<file path="config.mk">
export PLATFORM = ihp-sg13g2
export DESIGN_NAME = hplvds_rx_lane_ctrl
export DESIGN_NICKNAME = d
export VERILOG_FILES = /design/src/rtl/hplvds_rx_lane_ctrl.sv
export SDC_FILE = /design/constraint.sdc
export NUM_CORES = 1
export LEC_CHECK = 0
export ABC_AREA = 0
export BUFFER_PORTS_ARGS = -buffer_cell sg13g2_buf_2
export CORE_UTILIZATION = 35
export CTS_CLUSTER_SIZE = 6
export DETAILED_ROUTE_END_ITERATION = 16
export SYNTH_ARGS = -nofsm -noshare
export SYNTH_HDL_FRONTEND = slang
export SYNTH_SLANG_ARGS = --single-unit
</file>
<file path="constraint.sdc">
create_clock -name CLK_I -period 2.25 [get_ports CLK_I]
set_input_delay 0.45 -clock CLK_I [delete_from_list [all_inputs] [get_ports CLK_I]]
set_output_delay 0.45 -clock CLK_I [all_outputs]
set_load 0.01 [all_outputs]
</file>
<file path="src/rtl/hplvds_rx_lane_ctrl.sv">
// rtl/hplvds_rx_lane_ctrl.sv - HPLVDS RX pad sequencer, per-lane EI filter and deserialiser
module hplvds_rx_lane_ctrl #(
    parameter int LANES      = 4,
    parameter int DES_W      = 8,
    parameter int SETTLE_CYC = 16,
    parameter int EI_FILT    = 4
) (
    input  logic                     CLK_I,
    input  logic                     RST_I,
    input  logic                     EN_I,
    input  logic [LANES-1:0]         POL_I,
    input  logic [3:0]               TRIM_I,
    input  logic [LANES-1:0]         PAD_DI_I,
    input  logic [LANES-1:0]         PAD_EI_I,
    output logic                     PAD_RTERM_EN_O,
    output logic [3:0]               PAD_RTERM_TRIM_O,
    output logic                     PAD_VCM_EN_O,
    output logic                     PAD_RX_EN_O,
    output logic                     PAD_EI_EN_O,
    output logic [LANES-1:0]         PAD_RX_POL_O,
    output logic                     READY_O,
    output logic [LANES-1:0]         EI_O,
    output logic [LANES*DES_W-1:0]   DATA_O,
    output logic                     DATA_VLD_O
);

    localparam int SW = $clog2(SETTLE_CYC + 1);
    localparam int BW = $clog2(DES_W);
    localparam int EW = $clog2(EI_FILT + 1);

    typedef enum logic [1:0] {
        ST_OFF    = 2'd0,
        ST_TERM   = 2'd1,
        ST_RXON   = 2'd2,
        ST_ACTIVE = 2'd3
    } state_t;

    state_t                          state_q, state_d;
    logic [SW-1:0]                   settle_q, settle_d;
    logic                            term_en_q, term_en_d;
    logic                            rx_en_q, rx_en_d;
    logic                            ready_q, ready_d;
    logic [LANES-1:0]                pol_q;
    logic [BW-1:0]                   bit_q, bit_d;
    logic [LANES-1:0][DES_W-1:0]     shift_q, shift_d;
    logic [LANES*DES_W-1:0]          data_q, data_d;
    logic                            vld_q, vld_d;
    logic [LANES-1:0][EW-1:0]        eicnt_q, eicnt_d;
    logic [LANES-1:0]                ei_q, ei_d;
    logic                            des_run;
    logic                            filt_run;
    logic [DES_W-1:0]                word;

    // Power-up sequencer; outputs are registered from the next state
    always_comb begin
        state_d  = state_q;
        settle_d = settle_q + SW'(1);
        unique case (state_q)
            ST_OFF:    if (EN_I) state_d = ST_TERM;
            ST_TERM:   if (settle_q == SW'(SETTLE_CYC - 1)) state_d = ST_RXON;
            ST_RXON:   if (settle_q == SW'(SETTLE_CYC - 1)) state_d = ST_ACTIVE;
            ST_ACTIVE: state_d = ST_ACTIVE;
            default:   state_d = ST_OFF;
        endcase
        if (!EN_I) begin
            state_d = ST_OFF;
        end
        if (state_d != state_q || state_d == ST_OFF || state_d == ST_ACTIVE) begin
            settle_d = '0;
        end
        term_en_d = (state_d != ST_OFF);
        rx_en_d   = (state_d == ST_RXON) || (state_d == ST_ACTIVE);
        ready_d   = (state_d == ST_ACTIVE);
    end

    assign des_run  = (state_q == ST_ACTIVE) && EN_I;
    assign filt_run = ((state_q == ST_RXON) || (state_q == ST_ACTIVE)) && EN_I;

    // Deserialiser: LSB first, capture uses the EI flag as it stands on the capture cycle
    always_comb begin
        bit_d   = bit_q;
        shift_d = shift_q;
        data_d  = data_q;
        vld_d   = 1'b0;
        word    = '0;
        if (des_run) begin
            for (int l = 0; l < LANES; l++) begin
                word       = {PAD_DI_I[l], shift_q[l][DES_W-1:1]};
                shift_d[l] = word;
                if (bit_q == BW'(DES_W - 1)) begin
                    data_d[l*DES_W +: DES_W] = ei_q[l] ? '0 : word;
                end
            end
            if (bit_q == BW'(DES_W - 1)) begin
                bit_d = '0;
                vld_d = 1'b1;
            end else begin
                bit_d = bit_q + BW'(1);
            end
        end else begin
            bit_d   = '0;
            shift_d = '0;
        end
    end

    always_comb begin
        eicnt_d = '0;
        ei_d    = '0;
        for (int l = 0; l < LANES; l++) begin
            if (filt_run && PAD_EI_I[l]) begin
                eicnt_d[l] = (eicnt_q[l] == EW'(EI_FILT)) ? eicnt_q[l] : eicnt_q[l] + EW'(1);
            end
            ei_d[l] = (eicnt_d[l] == EW'(EI_FILT));
        end
    end

    always_ff @(posedge CLK_I) begin
        if (RST_I) begin
            state_q   <= ST_OFF;
            settle_q  <= '0;
            term_en_q <= 1'b0;
            rx_en_q   <= 1'b0;
            ready_q   <= 1'b0;
            pol_q     <= '0;
            bit_q     <= '0;
            shift_q   <= '0;
            data_q    <= '0;
            vld_q     <= 1'b0;
            eicnt_q   <= '0;
            ei_q      <= '0;
        end else begin
            state_q   <= state_d;
            settle_q  <= settle_d;
            term_en_q <= term_en_d;
            rx_en_q   <= rx_en_d;
            ready_q   <= ready_d;
            pol_q     <= POL_I;
            bit_q     <= bit_d;
            shift_q   <= shift_d;
            data_q    <= data_d;
            vld_q     <= vld_d;
            eicnt_q   <= eicnt_d;
            ei_q      <= ei_d;
        end
    end

    assign PAD_RTERM_EN_O   = term_en_q;
    assign PAD_VCM_EN_O     = term_en_q;
    assign PAD_RTERM_TRIM_O = TRIM_I;
    assign PAD_RX_EN_O      = rx_en_q;
    assign PAD_EI_EN_O      = rx_en_q;
    assign PAD_RX_POL_O     = pol_q;
    assign READY_O          = ready_q;
    assign EI_O             = ei_q;
    assign DATA_O           = data_q;
    assign DATA_VLD_O       = vld_q;

endmodule

</file>
==> results of run 1 <==
[power by group]
group / internal, uW / switching [uW]
logic: 13.4 / 34.0
clock network: 1070 / 493
registers: 2240 / 2.04
total: 3320 / 529
[metal layers]
metal   routed length [microns]  part of all wire (%)  global-route usage (%)  up-vias
Metal5                        0                     0                       0        -
Metal4                       27                  0.23                       0        0
Metal1                        -                     -                       -     1484
Metal2                     6130                    53                    13.2     1165
Metal3                     5420                    47                    8.57       11
[sequential cells by signal, summed over array words and instances, names as in the netlist]
register        cells
DATA_O             32
DATA_VLD_O          1
EI_O                4
PAD_RTERM_EN_O      1
PAD_RX_POL_O        4
READY_O             1
bit_q               3
eicnt_q            12
settle_q            5
shift_q            28
state_q             2
[final cells by class]
cell class / count / area [sq um] / area share, %
multi-input cells: 208 / 2000 / 22.8
tie cells: 93 / 675 / 7.69
inverters: 5 / 27.2 / 0.310
clock inverters: 3 / 16.3 / 0.186
clock buffers: 17 / 749 / 8.54
flip-flops and latches: 93 / 4560 / 51.9
repair buffers: 89 / 755 / 8.60
[final timing paths]
check / startpoint / end / slack [ps] / cells after the start
setup / recovery: state_q[1] / PAD_RX_EN_O / 960 / 2
hold / removal: shift_q[18] / shift_q[17] / 270 / 1
setup reg to reg: state_q[0] / DATA_O[29] / 1010 / 5
hold reg to reg: shift_q[18] / shift_q[17] / 270 / 1
[cells by family (layout without fill, tap and decap cells)]
family,count (synthesis),count (layout),share of synthesized area (%)
other,1,93,0.105
buffers and inverters,35,114,5.41
XOR/XNOR,11,11,2.30
AO/OA/AOI/OAI,74,74,9.70
flip-flops,93,93,65.7
AND/OR/NAND/NOR,123,123,16.8
[layout by cell type (no fill, tap or decap), types with 2 or more instances in the layout]
| master | netlist | routed |
|---|---|---|
| o21ai_1 | 34 | 34 |
| nor3_1 | 5 | 5 |
| and4_1 | 2 | 2 |
| nand4_1 | 34 | 34 |
| a21oi_1 | 39 | 39 |
| dfrbpq_1 | 93 | 93 |
| xor2_1 | 5 | 5 |
| nand2_1 | 12 | 12 |
| xnor2_1 | 6 | 6 |
| nand3_1 | 5 | 5 |
| or2_1 | 4 | 4 |
| inv_1 | 5 | 8 |
| and2_1 | 31 | 31 |
| nor2_1 | 11 | 11 |
| buf_2 | 9 | 60 |
| tiehi | 1 | 93 |
| buf_1 | 14 | 29 |
| nor2b_1 | 12 | 12 |
| nand2b_1 | 3 | 3 |
| buf_16 | 0 | 16 |
[stage by stage]
step	cells	total power [uW]	util, %	setup WS [ps]
6_report	508	3850	46.0	958
5_1_grt	508	3950	46.0	869
4_1_cts	508	3880	46.0	923
3_5_place_dp	488	2310	42.0	813
3_3_place_gp	488	2310	42.0	839
2_1_floorplan	429	2290	-	1210
==> impl_metrics.py, run 1 <==
metrics = {
    "outcome": {
        "status": "finished with violations",
        "failed_checks": "fanout limit",
    },
    "timing": {
        "clock_skew_ps": 6.34,
        "fin_tns_setup_ps": 0,
        "fmax_mhz": 774,
        "hold-worst-slack_ps": 267,
        "rsz0062_at_grt": "false",
        "drv_slew": 0,
        "timing.final.crit_period_ps": 1290,
        "worstMarginPinSlew_ps": 200,
        "finalCritPeriodShare_pct": 57.4,
        "final-hold-violation-count": 0,
        "setup_violations": 0,
        "worst_slew_margin_rel_pct": 92.0,
        "max_fanout_violation_count": 1,
    },
    "detailed_routing": {
        "vias_per_cell": 5.24,
        "total_detailed_routing_wirelength_microns": 11600,
        "drcViolationCount": 0,
        "firstDrtPassIters": 4,
        "antenna_violating_nets_post_route": 0,
        "wl_per_cell_microns": 22.8,
        "num_vias": 2660,
        "drtIter0Drc": 130,
    },
    "place": {
        "dpl-instance-area_sq_um": 8010,
        "numPortBuffers": 60,
        "global_placer_s_final_weighted_congestion": 0.496,
        "hpwl_microns": 8810,
    },
    "clock_network": {
        "postCtsHoldBufs": 0,
        "cts_inserted_buffers": 17,
        "clk_root_buffer_cell": "buf_8",
        "worstSkewPairLatency_ps": 300,
        "cts-htree-levels": 4,
        "tritoncts": "done",
        "max-clock-path-buffers": 2,
        "post_cts_resize_count": 0,
        "cts.sinks": 93,
        "cts.clk_slew.worst_paths_ps": 30,
        "post_cts.repair.setup_buffers": 0,
    },
    "layout": {
        "fin_area_sq_um": 8780,
        "fillCellCount": 1129,
        "layout-area-overhead-vs-synth_pct": 26.5,
        "drive_above_1_share_pct": 15.6,
        "layout.nets": 526,
        "insertedDiodeCount": 0,
    },
    "floorplanning": {
        "dieWidth_microns": 176,
        "io_pins": 69,
        "area_of_the_core_sq_um": 19100,
        "die_area_sq_um": 30900,
        "rows": 36,
        "initial_utilization_pct": 36.4,
        "tap-cell-count": 0,
        "die_height_microns": 176,
    },
    "yosys": {
        "dominantRegCellSynth": "dfrbpq_1",
        "syn-instance-count": 337,
        "synth.cells.most_frequent": "dfrbpq_1, a21oi_1, nand4_1, o21ai_1, and2_1",
        "yosysUniqueCellTypes": 25,
        "yosys_top_cell_by_area": "dfrbpq_1",
        "synth.ff_latch_count": 93,
        "synthMostInstantiatedCell": "dfrbpq_1",
        "synth.avg_cell_area_sq_um": 20.6,
        "yosysWarnings": 1,
        "top_cell_type_s_share_of_synthesized_area_pct": 65.7,
        "synth.cell_area_sq_um": 6940,
        "proportion_of_synthesized_chip_area_in_sequential_cells_pct": 65.7,
        "synthTopCellsByArea": "dfrbpq_1, nand4_1, a21oi_1, o21ai_1, and2_1",
    },
    "critical_path": {
        "critical_path.cell_chain": "buf_1 > buf_2",
        "endpoint_kind": "output port",
        "largest_stage_delay_on_the_critical_path_ps": 230,
        "worst_ep_arrival_time_ps": 840,
        "type_of_the_setup_path_with_the_least_slack": "reg -> out",
        "critical_path.top_delay_family": "buffers and inverters",
        "startpoint_type": "flip-flop",
        "crit_fanout": 7,
        "critical_path_buf_inv_count": 2,
        "worst-endpoint-required_ps": 1800,
        "critical_path.slowest_cell": "dfrbpq_1",
    },
    "power": {
        "p_leak_uw": 0.688,
        "power.density_cell_area_nw_per_um2": 439,
        "ir_worst_vdd_mv": 5.48,
    },
    "global_route": {
        "grt_max_degree": 17,
        "number_of_antenna_violations_at_the_first_check_in_global_routing": 0,
        "grt-ovfl-total": 0,
        "grt_use_total_pct": 5.32,
        "grt_first_pass_wirelength_microns": 18500,
        "first_global_vias": 2788,
    },
    "min_path": {
        "hold_path.class": "reg -> reg",
    },
    "job": {
        "drv.max_cap_violation_count": 0,
    },
}
No activity file was read; power rests on OpenSTA's default activity.
==> inputs of run 2 (changes only) <==
--- a/config.mk
+++ b/config.mk
@@ -5,7 +5,7 @@
 export SDC_FILE = /design/constraint.sdc
 export NUM_CORES = 1
 export LEC_CHECK = 0
-export ABC_AREA = 0
+export ABC_AREA = 1
 export BUFFER_PORTS_ARGS = -buffer_cell sg13g2_buf_2
 export CORE_UTILIZATION = 35
 export CTS_CLUSTER_SIZE = 6
==> constraint.sdc (replaced) <==
create_clock -name CLK_I -period 1.3 [get_ports CLK_I]
set_input_delay 0.26 -clock CLK_I [delete_from_list [all_inputs] [get_ports CLK_I]]
set_output_delay 0.26 -clock CLK_I [all_outputs]
set_load 0.01 [all_outputs]
==> run 2 against run 1 <==
  * The run still ends with fanout limit unresolved
  * Synthesized cell count increased by 2.1%
  * Critical path depth is 5 higher
  * Register-to-register slack got worse by 790 ps
  * Setup slack worse by 740 ps
  * Sequential share of layout area down 0.54 points
  * Count of clock-buffer cells in the layout unchanged
  * Worst hold slack got worse by 150 ps
  * Die area fell by 0.14%
  * Core utilization increased by 0.49 points
  * Total power rose by 73%
  * Critical path type is now reg -> reg
  * Critical endpoint is now DATA_O[6]
  * Highest routed layer unchanged
==> impl_metrics.py, run 2 <==
metrics = {
    "outcome": {
        "status": "finished with violations",
        "failed_checks": "fanout limit",
    },
    "clock_network": {
        "cts.clk_slew.worst_paths_ps": 30,
        "post_cts_resize_count": 0,
        "tritoncts": "done",
        "cts.sinks": 93,
        "cts-htree-levels": 4,
        "post_cts.repair.setup_buffers": 0,
        "max-clock-path-buffers": 2,
        "worstSkewPairLatency_ps": 290,
        "clk_root_buffer_cell": "buf_8",
        "cts_inserted_buffers": 17,
        "postCtsHoldBufs": 0,
    },
    "timing": {
        "clock_skew_ps": 3.63,
        "fmax_mhz": 927,
        "finalCritPeriodShare_pct": 83.0,
        "hold-worst-slack_ps": 115,
        "timing.final.crit_period_ps": 1080,
        "setup_violations": 0,
        "fin_tns_setup_ps": 0,
        "worstMarginPinSlew_ps": 254,
        "max_fanout_violation_count": 1,
        "rsz0062_at_grt": "false",
        "final-hold-violation-count": 0,
        "worst_slew_margin_rel_pct": 89.9,
        "drv_slew": 0,
    },
    "critical_path": {
        "largest_stage_delay_on_the_critical_path_ps": 220,
        "worst_ep_arrival_time_ps": 1240,
        "reg2reg_to": "DATA_O[6]",
        "reg2reg_from": "state_q[1]",
        "type_of_the_setup_path_with_the_least_slack": "reg -> reg",
        "critical_path.cell_chain": "nand2_1 > nor2_2 > nand2_2 > buf_2 > buf_1 > a21oi_1 > nor3_2",
        "critical_path.slowest_cell": "dfrbpq_1",
        "startpoint_type": "flip-flop",
        "endpoint_kind": "flip-flop",
        "worst-r2r-setup-slack_ps": 220,
        "ff2ff_path_depth": 7,
        "worst-endpoint-required_ps": 1470,
        "crit_fanout": 8,
    },
    "yosys": {
        "synth.avg_cell_area_sq_um": 20.1,
        "yosysWarnings": 1,
        "proportion_of_synthesized_chip_area_in_sequential_cells_pct": 65.8,
        "dominantRegCellSynth": "dfrbpq_1",
        "synth.cell_area_sq_um": 6920,
        "top_cell_type_s_share_of_synthesized_area_pct": 65.8,
        "synthMostInstantiatedCell": "dfrbpq_1",
        "synthTopCellsByArea": "dfrbpq_1, nor3_2, nor2_1, a21oi_1, nor2b_1",
        "synth.cells.most_frequent": "dfrbpq_1, nor2_1, a21oi_1, nor2b_1, nor3_2",
        "yosys_top_cell_by_area": "dfrbpq_1",
        "syn-instance-count": 344,
        "yosysUniqueCellTypes": 24,
        "synth.ff_latch_count": 93,
    },
    "floorplanning": {
        "dieWidth_microns": 176,
        "initial_utilization_pct": 36.3,
        "die_height_microns": 176,
        "rows": 36,
        "io_pins": 69,
        "tap-cell-count": 0,
        "area_of_the_core_sq_um": 19100,
        "die_area_sq_um": 30900,
    },
    "detailed_routing": {
        "drtIter0Drc": 79,
        "wl_per_cell_microns": 21.0,
        "antenna_violating_nets_post_route": 0,
        "drt-metal2-wl_microns": 5950,
        "firstDrtPassIters": 4,
        "drcViolationCount": 0,
        "num_vias": 2525,
        "vias_per_cell": 4.87,
        "route.metal3.wl_microns": 4890,
        "total_detailed_routing_wirelength_microns": 10900,
        "highest_layer": "Metal4",
        "routed-wl-metal4_microns": 39,
    },
    "global_route": {
        "grt_first_pass_wirelength_microns": 17800,
        "grt-ovfl-total": 0,
        "grt_max_degree": 17,
        "grt_use_total_pct": 5.12,
        "first_global_vias": 2837,
        "number_of_antenna_violations_at_the_first_check_in_global_routing": 0,
    },
    "layout": {
        "layout.nets": 536,
        "drive_above_1_share_pct": 22.4,
        "multi_input_area_sq_um": 2000,
        "insertedDiodeCount": 0,
        "ff_latch_area_sq_um": 4560,
        "layout-area-overhead-vs-synth_pct": 28.1,
        "final_cell_mix": "dfrbpq_1, tiehi, buf_2",
        "fillCellCount": 1123,
        "largest_register_ffs": 32,
    },
    "power": {
        "ir_worst_vdd_mv": 11.2,
        "power.total_uw": 6660,
        "p_leak_uw": 0.683,
        "power.density_cell_area_nw_per_um2": 751,
    },
    "min_path": {
        "holdCritStartpoint": "POL_I[2]",
        "hold_path.class": "in -> reg",
        "whs_endpoint": "PAD_RX_POL_O[2]",
        "min_delay_path_depth": 2,
    },
    "place": {
        "global_placer_s_final_weighted_congestion": 0.520,
        "hpwl_microns": 8400,
        "numPortBuffers": 60,
    },
    "job": {
        "drv.max_cap_violation_count": 0,
    },
}
-- run 2: cell count changes after synthesis, sizes merged, moves of 11 or more --
cell   before  now
nor2       11   56
nor3        6   47
inv         5   27
nor2b      12   34
buf        30   19
and2       31    2
nand4      34    0
o21ai      34    1
-- run 2: cell type report --
| cell class | count | share of cell area (%) |
|---|---|---|
| repair buffers | 81 | 8.06 |
| tie cells | 93 | 7.61 |
| flip-flops and latches | 93 | 51.4 |
| clock inverters | 3 | 0.184 |
| multi-input cells | 204 | 22.6 |
| clock buffers | 17 | 8.45 |
| inverters | 27 | 1.74 |
-- run 2: cell families after synthesis --
logic type             Yosys count  synth area share (%)
AND/OR/NAND/NOR                161                  22.8
flip-flops                      93                  65.8
buffers and inverters           46                  5.16
AO/OA/AOI/OAI                   37                  4.85
XOR/XNOR                         6                  1.26
other                            1                 0.105
-- run 2: how the worst max path moves through the flow --
stage                          start         end  slack (ps)  cells after the start
after floorplan                 EN_I  DATA_O[22]         420                      6
after global placement          EN_I   DATA_O[6]         140                      8
after detailed placement        EN_I   DATA_O[5]         120                      8
after CTS                 state_q[1]   DATA_O[5]         190                      7
after global routing      state_q[1]  DATA_O[20]          80                      7
final                     state_q[1]   DATA_O[6]         220                      7
-- run 2: where the power goes --
part | total [uW] | internal (uW) | switching (uW)
logic | 89.1 | 24.6 | 64.4
clock network | 2690 | 1850 | 842
registers | 3890 | 3880 | 1.95
total | 6660 | 5750 | 909
-- run 2: layer usage --
layer | GRT usage, % | vias up
Metal1 | - | 1438
Metal2 | 12.5 | 1075
Metal3 | 8.41 | 12
Metal4 | 0 | 0
Metal5 | 0 | -
-- run 2: worst max-delay path, delay by kind of cell (launching register included) --
family,cells,cell delay [ps]
AO/OA/AOI/OAI,1,130
buffers and inverters,2,290
flip-flops,1,220
AND/OR/NAND/NOR,4,310
-- run 2: metrics by stage --
step | worst slack, ps | utilization, % | std cells | cell area [sq um]
6_report | 221 | 46.5 | 518 | 8870
2_1_floorplan | 422 | - | 436 | 7590
3_3_place_gp | 138 | 42.5 | 498 | 8100
5_1_grt | 84.8 | 46.5 | 518 | 8870
3_5_place_dp | 125 | 42.5 | 498 | 8100
4_1_cts | 190 | 46.5 | 518 | 8870
==> inputs of run 3 (changes only) <==
==> constraint.sdc (replaced) <==
create_clock -name CLK_I -period 0.9 [get_ports CLK_I]
set_input_delay 0.18 -clock CLK_I [delete_from_list [all_inputs] [get_ports CLK_I]]
set_output_delay 0.18 -clock CLK_I [all_outputs]
set_load 0.01 [all_outputs]
==> run 3 against run 2 <==
  * The run ends with fanout limit, setup timing unresolved
  * Global-route usage increased by 0.054 points
  * Die area is the same
  * Clock power grew 45%
  * First-iteration DRC count rose by 3.8%
  * Setup slack worse by 230 ps
  * Via count grew 2.7%
  * Routed wire length is 5.6% higher
  * Combinational power rose by 55%
  * Final cell count increased by 2.9%
  * Largest power group unchanged
==> impl_metrics.py, run 3 (synthesis results as in run 2) <==
metrics = {
    "timing": {
        "clock_skew_ps": 7.85,
        "worst_slew_margin_rel_pct": 88.8,
        "max_fanout_violation_count": 1,
        "final-hold-violation-count": 0,
        "timing.final.crit_period_ps": 907,
        "worstMarginPinSlew_ps": 281,
        "rsz0062_at_grt": "true",
        "layout_setup_ws_ps": -7.36,
        "drv_slew": 0,
        "setup_violations": 1,
        "fmax_mhz": 1100,
        "finalCritPeriodShare_pct": 101,
    },
    "global_route": {
        "grt_max_degree": 17,
        "grt_first_pass_wirelength_microns": 17900,
        "first_global_vias": 2798,
        "number_of_antenna_violations_at_the_first_check_in_global_routing": 0,
        "grt-ovfl-total": 0,
        "grt_use_total_pct": 5.18,
    },
    "layout": {
        "final_util_pct": 49.2,
        "layout-area-overhead-vs-synth_pct": 35.6,
        "fillCellCount": 1073,
        "finish.cell_count_without_fillers": 533,
        "largest_register_ffs": 32,
        "layout.cells.most_common": "tiehi",
        "final_cell_mix": "tiehi, dfrbpq_1, buf_2",
        "insertedDiodeCount": 0,
        "layout.nets": 551,
        "drive_above_1_share_pct": 34.7,
    },
    "detailed_routing": {
        "drcViolationCount": 0,
        "vias_per_cell": 4.86,
        "total_detailed_routing_wirelength_microns": 11500,
        "num_vias": 2593,
        "antenna_violating_nets_post_route": 0,
        "wl_per_cell_microns": 21.5,
        "firstDrtPassIters": 4,
        "drtIter0Drc": 82,
    },
    "critical_path": {
        "type_of_the_setup_path_with_the_least_slack": "reg -> reg",
        "critical_path.top_delay_family": "simple AND/OR/NAND/NOR gates",
        "worst-endpoint-required_ps": 1070,
        "critical_path.slowest_cell": "dfrbpq_2",
        "crit_top_cell": "nand2_2",
        "critical_path_buf_inv_count": 2,
        "startpoint_type": "flip-flop",
        "crit_fanout": 6,
        "largest_stage_delay_on_the_critical_path_ps": 190,
        "worst_ep_arrival_time_ps": 1080,
        "critical_path.cell_chain": "nand2_2 > nor2_2 > nand2_2 > buf_8 > buf_2 > a21oi_2 > nor3_2",
        "endpoint_kind": "flip-flop",
    },
    "floorplanning": {
        "area_of_the_core_sq_um": 19100,
        "die_height_microns": 176,
        "tap-cell-count": 0,
        "dieWidth_microns": 176,
        "io_pins": 69,
        "die_area_sq_um": 30900,
        "rows": 36,
        "initial_utilization_pct": 36.3,
    },
    "place": {
        "hpwl_microns": 8500,
        "global_placer_s_final_weighted_congestion": 0.519,
        "placedCellCount": 508,
        "numPortBuffers": 60,
    },
    "min_path": {
        "hold_path.class": "in -> reg",
    },
    "clock_network": {
        "worstSkewPairLatency_ps": 290,
        "max-clock-path-buffers": 2,
        "cts.clk_slew.worst_paths_ps": 30,
        "cts-htree-levels": 4,
        "postCtsHoldBufs": 0,
        "tritoncts": "done",
        "cts_inserted_buffers": 17,
        "clk_root_buffer_cell": "buf_8",
        "cts.sinks": 93,
    },
    "outcome": {
        "failed_checks": "fanout limit, setup timing",
        "status": "finished with violations",
    },
    "job": {
        "drv.max_cap_violation_count": 0,
    },
    "power": {
        "power.density_cell_area_nw_per_um2": 1030,
        "p_leak_uw": 0.666,
        "ir_worst_vdd_mv": 7.68,
    },
}
[run 3: stage by stage]
step	setup TNS, ps	setup WS, ps	total power (uW)	hold WS [ps]	area (sq um)
5_1_grt	-948	-66.0	9900	9.52	9390
3_3_place_gp	-1470	-61.3	5790	256	8290
2_1_floorplan	0	24.4	5750	245	7590
6_report	-7.36	-7.36	9640	39.4	9390
4_1_cts	-15.9	-4.27	9730	9.19	9090
3_5_place_dp	-2240	-90.8	5790	261	8290
[run 3: final cells by class]
| type | instances | area (sq um) | share of cell area, % |
|---|---|---|---|
| flip-flops and latches | 93 | 4560 | 48.5 |
| multi-input cells | 204 | 2240 | 23.9 |
| repair buffers | 96 | 994 | 10.6 |
| clock buffers | 17 | 749 | 7.98 |
| tie cells | 93 | 675 | 7.19 |
| inverters | 27 | 154 | 1.64 |
| clock inverters | 3 | 16.3 | 0.174 |
[run 3: worst reg2reg max path, stage by stage, from the launching register on]
cell and delay [ps]:
dfrbpq_2 190, nand2_2 80, nor2_2 80, nand2_2 100, buf_8 110, buf_2 100, a21oi_2 80, nor3_2 50
[run 3: per-layer routing]
metal   global-route usage (%)  up-vias  wire length [microns]
Metal5                       0        -                      0
Metal3                    8.35       15                   4990
Metal1                       -     1470                      -
Metal4                       0        0                     91
Metal2                    12.8     1108                   6400
[run 3: worst paths after layout]
check	slack [ps]	to	from	depth (start not counted)
max	-7	DATA_O[9]	bit_q[1]	7
min	40	PAD_RX_POL_O[3]	POL_I[3]	2
max reg2reg	-7	DATA_O[9]	bit_q[1]	7
min reg2reg	270	shift_q[14]	shift_q[15]	1
[run 3: repair_timing]
item,4_1_cts,5_1_grt
setup buffers,3,2
pin swaps,3,22
setup endpoints to repair,13,68
gates resized for setup,2,56
[run 3: power by group]
part / internal [uW] / switching, uW / total [uW]
sequential: 5610 / 3.08 / 5610
clock: 2670 / 1230 / 3890
combinational: 41.2 / 97.2 / 138
